[src/rtl/ws2812b_receiver.sv]
// ws2812b_receiver: decodes a WS2812B serial stream into 24-bit GRB words with frame/gap tracking.
module ws2812b_receiver #(
  parameter int BIT_THRESH   = 6,
  parameter int HIGH_MIN     = 2,
  parameter int HIGH_MAX     = 20,
  parameter int RESET_CYCLES = 500
) (
  input  logic        clk,
  input  logic        res_n,
  input  logic        din,
  output logic [23:0] data,
  output logic        word_valid,
  output logic [3:0]  led_index,
  output logic        frame_done,
  output logic        err
);
  localparam logic [1:0] SYNC = 2'd0, LOW = 2'd1, HIGH = 2'd2, DISCARD = 2'd3;
  logic [1:0]  state;
  logic        s1, din_s;
  logic [15:0] lo_cnt, lo_nxt;
  logic [7:0]  hi_cnt, hi_nxt;
  logic [23:0] shift;
  logic [4:0]  bit_cnt;
  logic [3:0]  word_cnt;
  logic        gap, fall, bad, bit_v;
  always_comb begin
    lo_nxt = din_s ? 16'd0 : lo_cnt + 16'(lo_cnt != 16'hffff);
    hi_nxt = din_s ? hi_cnt + 8'(hi_cnt != 8'hff) : 8'd0;
    gap    = lo_nxt == 16'(RESET_CYCLES);
    fall   = state == HIGH && !din_s;
    bad    = hi_cnt < 8'(HIGH_MIN) || hi_cnt > 8'(HIGH_MAX);
    bit_v  = hi_cnt >= 8'(BIT_THRESH);
  end
  always_ff @(posedge clk or negedge res_n) begin
    if (!res_n) begin
      {din_s, s1} <= 2'b00;
      state       <= SYNC;
      lo_cnt      <= '0;
      hi_cnt      <= '0;
      shift       <= '0;
      bit_cnt     <= '0;
      word_cnt    <= '0;
      data        <= '0;
      led_index   <= '0;
      word_valid  <= 1'b0;
      frame_done  <= 1'b0;
      err         <= 1'b0;
    end else begin
      {din_s, s1} <= {s1, din};
      lo_cnt      <= lo_nxt;
      hi_cnt      <= hi_nxt;
      word_valid  <= 1'b0;
      frame_done  <= 1'b0;
      err         <= 1'b0;
      if (state == SYNC) begin
        if (gap) state <= LOW;
      end else if (state != HIGH && gap) begin
        frame_done <= 1'b1;
        state      <= LOW;
        shift      <= '0;
        bit_cnt    <= '0;
        word_cnt   <= '0;
        led_index  <= '0;
      end else if (state == LOW && din_s) begin
        state <= HIGH;
      end else if (state == HIGH && hi_nxt == 8'(HIGH_MAX + 1)) begin
        err   <= 1'b1;
        state <= DISCARD;
      end else if (fall && bad) begin
        err   <= 1'b1;
        state <= DISCARD;
      end else if (fall) begin
        state <= LOW;
        shift <= {shift[22:0], bit_v};
        if (bit_cnt == 5'd23) begin
          bit_cnt    <= '0;
          data       <= {shift[22:0], bit_v};
          word_valid <= 1'b1;
          led_index  <= word_cnt;
          word_cnt   <= word_cnt + 4'(word_cnt != 4'd15);
        end else begin
          bit_cnt <= bit_cnt + 5'd1;
        end
      end
    end
  end
endmodule

[config.mk]
export PLATFORM = ihp-sg13g2
export DESIGN_NAME = ws2812b_receiver
export DESIGN_NICKNAME = d
export VERILOG_FILES = /design/src/rtl/ws2812b_receiver.sv
export SDC_FILE = /design/constraint.sdc
export NUM_CORES = 1
export LEC_CHECK = 0
export BUFFER_PORTS_ARGS = -buffer_cell sg13g2_buf_2
export CORE_MARGIN = 24
export CORE_UTILIZATION = 63
export DETAILED_ROUTE_END_ITERATION = 12
export GPL_TIMING_DRIVEN = 1
export PLACE_DENSITY = 0.87
export SETUP_SLACK_MARGIN = 0.05
export SKIP_CTS_REPAIR_TIMING = 1
export SLEW_MARGIN = 20
export SYNTH_ARGS = -nofsm -noshare
export SYNTH_HDL_FRONTEND = slang
export SYNTH_SLANG_ARGS = --single-unit
[constraint.sdc]
create_clock -name clk -period 2.8 [get_ports clk]
set_input_delay 0.42 -clock clk [delete_from_list [all_inputs] [get_ports clk]]
set_output_delay 0.42 -clock clk [all_outputs]
set_load 0.02 [all_outputs]
Word level (Yosys, flattened, before mapping)

Index checks and enable logic that the tools add are counted.

$add $sub $neg: 4
Equality and inequality tests: 13
Order comparisons: 3
Bitwise gates (word level): 5
Muxes and demuxes: 46
Reduce and logical (&&, ||, !) cells: 15

Operators with widths:

| cell                 | number |
|---|---|
| $mux 23              | 5 |
| $mux 4               | 12 |
| $mux 5               | 6 |
| $add 16x1->16        | 1 |
| $eq 16x9->1 const B  | 1 |
| $mux 16              | 1 |
| $ne 16x16->1 const B | 1 |
| $mux 1               | 14 |
| $mux 2               | 7 |
| $ne 2x2->1 const B   | 5 |
| $add 8x1->8          | 1 |
| $eq 8x5->1 const B   | 1 |
| $ge 8x3->1 const B   | 1 |
| $gt 8x5->1 const B   | 1 |
| $lt 8x2->1 const B   | 1 |
| $mux 8               | 1 |
| $ne 8x8->1 const B   | 1 |
| $reduce_and 7->1     | 1 |
| $reduce_and 6->1     | 1 |
| $reduce_bool 6->1    | 1 |
| $add 5x1->5 const B  | 1 |
| $eq 5x5->1 const B   | 1 |
| $logic_and 1x1->1    | 5 |
| $not 1->1            | 5 |
| 10 further kinds     | 11 |

Bits in registers: 91
Output and inout port bits: 31
Bits of input ports: 3

Longest topological paths before layout

Gate-level depths: netlist of run 1.

Depth after elaboration: 9
Gate-level depth with buffers: 9
Mapped depth without buffers: 7

Least setup slack after synthesis of run 1

OpenSTA, ideal clock, no wires.

Path kind: register -> register
From: register hi_cnt[5]
To: register data[14]
Stages on the path, launching flop included: 9
Arrival time: 1274 ps
Required time: 2678 ps
Path buffers: 3
Clock period less this slack: 1396 ps
Slack: 1404 ps
Path through: dfrbpq_1 nor3_1 nand2b_2 or4_1 buf_4 nor4_2 buf_4 buf_8 mux2_1

Longest elaborated chain between the ends: 7

RTL lines:

| item                                | RTL line | text |
|---|---|---|
| start, declared                     | 21       | `logic [7:0] hi_cnt, hi_nxt;` |
| start signal, assigned              | 51       | `hi_cnt <= hi_nxt;` |
| $ne 8x8->1                          | 28       | `hi_nxt = din_s ? hi_cnt + 8'(hi_cnt != 8'hff) : 8'd0;` |
| $add 8x1->8                         | 28       |  |
| $mux 8                              | 28       |  |
| $eq 8x5->1                          | 66       | `end else if (state == HIGH && hi_nxt == 8'(HIGH_MAX + 1)) begin` |
| $logic_and 1x1->1                   | 66       |  |
| $not 1->1 (no source line)          | n/a      |  |
| $reduce_and 7->1 (no source line) * | n/a      |  |
| end signal, assigned                | 77       | `data <= {shift[22:0], bit_v};` |
| end, declared                       | 11       | `output logic [23:0] data,` |

Every way passes the cells marked *; elsewhere a longest branch is shown, timed or not.
A chain may end at the register's enable or synchronous reset.

Worst setup path after layout of run 1

From: register hi_cnt[1]
To: register data[0]

Longest elaborated chain between the ends: 7

RTL lines:

| item                              | RTL line |
|---|---|
| $ne 8x8->1                        | 28 |
| $add 8x1->8                       | 28 |
| $mux 8                            | 28 |
| $eq 8x5->1                        | 66 |
| $logic_and 1x1->1                 | 66 |
| $not 1->1 (no source line)        | n/a |
| $reduce_and 7->1 (no source line) | n/a |

Several ways; a longest one is shown, not always the timed one.

==> reports/summary.json, run 1 <==
{
  "cp_num_buf_inv": 3,
  "most-common-layout-cells": "sg13g2_dfrbpq_1 (91), sg13g2_nand2_1 (69), sg13g2_o21ai_1 (41)",
  "worst_path_largest_cell_delay_ps": 350,
  "cts_inserted_buffers": 17,
  "root_buffer_selected_by_cts": "sg13g2_buf_4",
  "power_report.internal_total_mw": 2.21,
  "reg2reg_to": "data[0]",
  "half_perimeter_wire_length_after_detailed_placement_mm": 8.86,
  "post_drt_via_cell_ratio": 6.48,
  "critPathMaxFanout": 8,
  "synthToLayoutAreaGrowth_pct": 10.6,
  "initial_utilization_pct": 65.4,
  "timing_worst_setup_path_type": "flip-flop to flip-flop",
  "dr.first_iter.drc_count": 305,
  "finalSetupViolations": 0,
  "nWellTaps": 0,
  "violations": "fanout limit",
  "critical-path-top-delay-family": "simple AND/OR/NAND/NOR gates",
  "proportion_of_layout_cells_with_a_drive_suffix_above_1_pct": 12.4,
  "highest_ir_drop_seen_on_vdd_uv": 2660,
  "insertion_delay_to_the_later_sink_of_the_worst_skew_pair_ps": 330,
  "detailroute.via_count": 3070,
  "synth.yosys.warnings": 1,
  "cts.clk_slew.worst_paths_ps": 30,
  "kind_of_end_point_of_the_critical_path": "flip-flop",
  "fp.dieArea_mm2": 0.0249,
  "fin_worst_skew_ps": 4.23,
  "final_util_pct": 72.4,
  "worst_setup_path_endpoint": "data[0]",
  "critical_path.reg2reg.startpoint": "hi_cnt[1]",
  "maxClockFrequency_mhz": 503,
  "run_status": "finished with violations",
  "synth_area_per_cell_um2": 19.0,
  "grt_use_total_pct": 6.81,
  "final_period_minus_worst_setup_slack_ps": 1990,
  "clock_tree.htree_level_count": 4,
  "route.detailed.drc": 0,
  "worstRegToRegCells": 8,
  "post_drt_antenna_nets": 0,
  "numClockSinks": 91,
  "tightestPinTransition_ps": 394,
  "ordered_list_of_cells_on_the_worst_path": "buf_1, nor4_1, nand2b_2, or4_1, nor4_2, buf_2, buf_1, mux2_1",
  "grt_max_degree": 17,
  "top_level_ports": 34,
  "worst_ep_arrival_time_ps": 2210,
  "preCtsSetupSlack_ps": 813,
  "leakage_nw": 249,
  "core_area_mm2": 0.0116,
  "chipHeight_um": 158,
  "p_switching_mw": 0.342,
  "critPathRequiredTime_ps": 3020,
  "timing.critical_path.from_type": "flip-flop",
  "tritoncts_clock_tree": "built",
  "cpMaxStageDelayCell": "sg13g2_nor4_2",
  "sequentialPowerShare_pct": 69.4,
  "cellPowerDensity_mw_per_mm2": 304,
  "gr-total-overflow": 0,
  "crit_top_cell": "sg13g2_buf_1",
  "std_cell_rows": 28,
  "clockPowerShare_pct": 29.2,
  "worst_hold_check_slack_ps": 171,
  "route.detailed.wl_per_inst_um": 24.8,
  "setup_tns_final_ps": 0,
  "critical_path_depth": 8,
  "swShare_pct": 13.4,
  "unrepaired_setup_endpoints_after_global_routing": "no",
  "final_net_count": 474,
  "distinct_cell_type_count_after_synthesis": 30,
  "hold_viol": 0,
  "final_max_tran_viols": 0,
  "worstHoldStart": "din",
  "clk_path_buf_depth": 2,
  "syn_nets": 402,
  "route.final.wire_length_mm": 11.8,
  "setup.reg_to_reg.worst_slack_ps": 810,
  "maxcap_viol_count": 0,
  "worst_setup_sp": "hi_cnt[1]",
  "min_period_over_period_pct": 71.0,
  "seq_total_area_yosys_pct": 58.8,
  "slew_headroom_pct": 84.3,
  "combinationalPowerShare_pct": 1.4,
  "final.setup.worst_slack_ps": 811,
  "antenna_found_initial": 0,
  "postSynthCellCount": 399,
  "n_antenna_cell": 0,
  "path_category_of_the_worst_min_delay_check": "input pin to flip-flop",
  "buffer_ports.inserted": 33,
  "first_global_vias": 3036,
  "drt_first_pass_iters": 4,
  "gp_congestion": 0.464,
  "die_w_um": 158,
  "leading_cell_type_in_the_layout_fill_and_taps_excluded": "sg13g2_dfrbpq_1",
  "yosys_reg_bits": 91,
  "drv_fanout": 1,
  "syn_area_mm2": 0.00758,
  "grt_first_pass_wirelength_mm": 19.3
}
worst reg2reg max path: stages, from the launching register on:
cell	delay, ps
sg13g2_dfrbpq_1	190
sg13g2_buf_1	160
sg13g2_nor4_1	90
sg13g2_nand2b_2	130
sg13g2_or4_1	300
sg13g2_nor4_2	350
sg13g2_buf_2	220
sg13g2_buf_1	220
sg13g2_mux2_1	210
power groups by stage:
stage               Combinational (mW)  Clock (mW)  Sequential [mW]
finish                          0.0367       0.745             1.77
global route                    0.0415       0.812             1.77
CTS                             0.0370       0.763             1.77
detailed placement              0.0370           0             1.79
global placement                0.0354           0             1.79
floorplan                       0.0145           0             1.79
state kept, by name, summed over array words and instances (netlist names):
name	flops
data	24
shift	23
lo_cnt	16
hi_cnt	8
bit_cnt	5
led_index	4
word_cnt	4
state	2
din_s	1
err	1
frame_done	1
s1	1
word_valid	1
per-stage QoR:
step           cells  cell area (um^2)  total power, mW
4_1_cts          474              8380             2.57
3_3_place_gp     452              7960             1.82
5_1_grt          474              8380             2.62
6_report         474              8380             2.55
2_1_floorplan    399              7580             1.80
3_5_place_dp     452              7960             1.82
routing by layer:
layer / share of wire (%) / routed length (um) / GRT usage [%]
Metal2: 56 / 6600 / 19.4
Metal3: 40 / 4660 / 9.06
Metal4: 4.1 / 485 / 0
Metal5: 0 / 0 / 0
worst min-delay path by stage:
stage | endpoint | cells after the start
6_report | s1 | 1
5_1_grt | s1 | 1
3_3_place_gp | din_s | 0
4_1_cts | s1 | 1
3_5_place_dp | din_s | 0
2_1_floorplan | din_s | 0
layout make-up:
type                    instances  area (um^2)
clock inverters                 5         27.2
repair buffers                 70          570
flip-flops and latches         91         4460
clock buffers                  17          392
inverters                      14         76.2
multi-input cells             277         2860
fillers                       499         3200
cell families (layout without fill, tap and decap cells):
family / count (synthesis) / count (layout) / share of synthesized area (%)
xor gates and xnor gates: 13 / 13 / 2.49
buffers and inverters: 31 / 106 / 3.47
AOI/OAI and AO/OA: 62 / 62 / 7.80
and+or+nand+nor: 176 / 176 / 21.2
muxes: 26 / 26 / 6.22
DFF: 91 / 91 / 58.8
synth_stat cells (all sizes together):
master,n,area [um^2]
dfrbpq,91,4460
nand2,69,501
o21ai,41,372
mux2,26,472
nor2,26,189
buf,17,187
a21oi,15,142
inv,14,76.2
nor3,13,118
nand3,12,109
nor4,11,174
and2,9,81.6
and3,9,114
and4,8,116
nand4,8,87.1
xnor2,7,102
nand2b,6,59.9
xor2,6,87.1
a21o,3,38.1
or2,3,27.2
a221oi,2,29.0
or4,2,29.0
a22oi,1,10.8
Power figures use the tool's default switching activity.
==> inputs of run 2 (changes only) <==
- CORE_UTILIZATION: 63 -> 53
- PLACE_DENSITY: 0.87 -> 0.77
- clock period: 2.8 -> 1.65 ns (I/O delays scaled with it)
==> run 2 against run 1 <==
Effect of this change:
- critical path type unchanged
- first-iteration DRC count decreased by 33%
- total power increased by 70%
- largest cell class unchanged
- wire length decreased by 3.1%
- the flow still finishes with violations (fanout limit)
==> reports/summary.json, run 2 (synthesis results as in run 1) <==
{
  "cts_inserted_buffers": 17,
  "detailroute.via_count": 3050,
  "chipHeight_um": 168,
  "route.detailed.wl_per_inst_um": 23.7,
  "highest_ir_drop_seen_on_vdd_uv": 12200,
  "drt_first_pass_iters": 4,
  "max_flop_register": "data",
  "post_drt_antenna_nets": 0,
  "gp_congestion": 0.488,
  "clk_path_buf_depth": 2,
  "critPathRequiredTime_ps": 1860,
  "std_cell_rows": 30,
  "maxClockFrequency_mhz": 662,
  "numClockSinks": 91,
  "insertion_delay_to_the_later_sink_of_the_worst_skew_pair_ps": 330,
  "final_area_mm2": 0.00850,
  "violations": "fanout limit",
  "worst_path_largest_cell_delay_ps": 250,
  "grt_use_total_pct": 5.75,
  "final_net_count": 481,
  "cts.clk_slew.worst_paths_ps": 40,
  "maxcap_viol_count": 0,
  "cellPowerDensity_mw_per_mm2": 509,
  "unrepaired_setup_endpoints_after_global_routing": "no",
  "ordered_list_of_cells_on_the_worst_path": "and4_1, nand2_1, a21oi_1, xor2_1, and3_2, buf_2, o21ai_1",
  "buffer_ports.inserted": 33,
  "placed_cell_area_mm2": 0.00804,
  "worst_ep_arrival_time_ps": 1720,
  "route.detailed.drc": 0,
  "clock_tree.htree_level_count": 4,
  "slew_headroom_pct": 88.6,
  "n_fill_cell": 637,
  "initial_utilization_pct": 55.9,
  "top_level_ports": 34,
  "timing_worst_setup_path_type": "flip-flop to flip-flop",
  "wl_metal2_mm": 6.30,
  "final_period_minus_worst_setup_slack_ps": 1510,
  "fin_worst_skew_ps": 4.83,
  "preCtsSetupSlack_ps": 56.9,
  "first_global_vias": 3030,
  "route.final.wire_length_mm": 11.4,
  "flip_flop_count_of_the_largest_register_all_copies_and_words_added": 24,
  "synthToLayoutAreaGrowth_pct": 12.1,
  "final_max_tran_viols": 0,
  "antenna_found_initial": 0,
  "min_period_over_period_pct": 91.6,
  "n_antenna_cell": 0,
  "run_status": "finished with violations",
  "proportion_of_layout_cells_with_a_drive_suffix_above_1_pct": 15.6,
  "setup_tns_final_ps": 0,
  "routed-wl-metal3_mm": 4.61,
  "grt_first_pass_wirelength_mm": 19.0,
  "core_area_mm2": 0.0136,
  "dr.first_iter.drc_count": 204,
  "critPathMaxFanout": 8,
  "root_buffer_selected_by_cts": "sg13g2_buf_4",
  "drv_fanout": 1,
  "half_perimeter_wire_length_after_detailed_placement_mm": 8.66,
  "grt_max_degree": 17,
  "leakage_nw": 369,
  "fin_total_pwr_mw": 4.32,
  "post_drt_via_cell_ratio": 6.34,
  "kind_of_end_point_of_the_critical_path": "flip-flop",
  "die_w_um": 168,
  "fp.dieArea_mm2": 0.0281,
  "tightestPinTransition_ps": 287,
  "layout_top_registers": "data: 24 flops, shift: 23 flops, lo_cnt: 16 flops",
  "gr-total-overflow": 0,
  "hold_viol": 0,
  "final_util_pct": 62.7,
  "tritoncts_clock_tree": "built",
  "finalSetupViolations": 0,
  "metal4_length_um": 467,
  "timing.critical_path.from_type": "flip-flop",
  "most-common-layout-cells": "sg13g2_dfrbpq_1 (90), sg13g2_nand2_1 (69), sg13g2_buf_2 (43)",
  "nWellTaps": 0,
  "path_category_of_the_worst_min_delay_check": "input pin to async pin",
  "leading_cell_type_in_the_layout_fill_and_taps_excluded": "sg13g2_dfrbpq_1",
  "cpMaxStageDelayCell": "sg13g2_dfrbpq_1",
  "final.setup.worst_slack_ps": 139
}
[run 2: through the flow]
step | hold WS, ps | instances
floorplan | 184 | 399
global placement | 186 | 458
detailed placement | 190 | 458
CTS | -11.8 | 480
global route | 170 | 481
finish | 178 | 481
[run 2: area by class of cell]
| class | count | area [um^2] | share of cell area [%] |
|---|---|---|---|
| timing repair buffer | 77 | 677 | 7.96 |
| clock buffer | 17 | 392 | 4.61 |
| clock inverter | 5 | 27.2 | 0.320 |
| multi-input combinational | 277 | 2870 | 33.7 |
| inverter | 14 | 76.2 | 0.897 |
| sequential | 91 | 4460 | 52.5 |
[run 2: report_power, final]
group	switching (mW)	internal, mW	total (mW)
clock	0.520	0.739	1.26
combinational	0.0460	0.0181	0.0642
sequential	0.00966	2.99	3.00
total	0.576	3.75	4.32
[run 2: worst paths after layout]
kind,slack [ps],cells past startpoint,start,end
setup / recovery,140,7,lo_cnt[2],shift[21]
hold / removal,180,1,res_n,lo_cnt[4]
setup reg to reg,140,7,lo_cnt[2],shift[21]
hold reg to reg,200,0,s1,din_s
max in group asynchronous,950,3,res_n,data[8]
min in group clk,200,0,s1,din_s
[run 2: routing by layer]
metal   global-route usage, %  part of all wire (%)  vias to the layer above
Metal5                      0                     0                        -
Metal4                  0.143                   4.1                        0
Metal1                      -                     -                     1619
Metal3                   8.19                    41                       89
Metal2                   15.5                    55                     1342
[run 2: worst max-delay path: cells and delay by family, from the launching register on]
family / cells / cell delay, ps
and+or+nand+nor: 3 / 520
AOI/OAI and AO/OA: 2 / 300
DFF: 1 / 250
xor gates and xnor gates: 1 / 170
buffers and inverters: 1 / 150
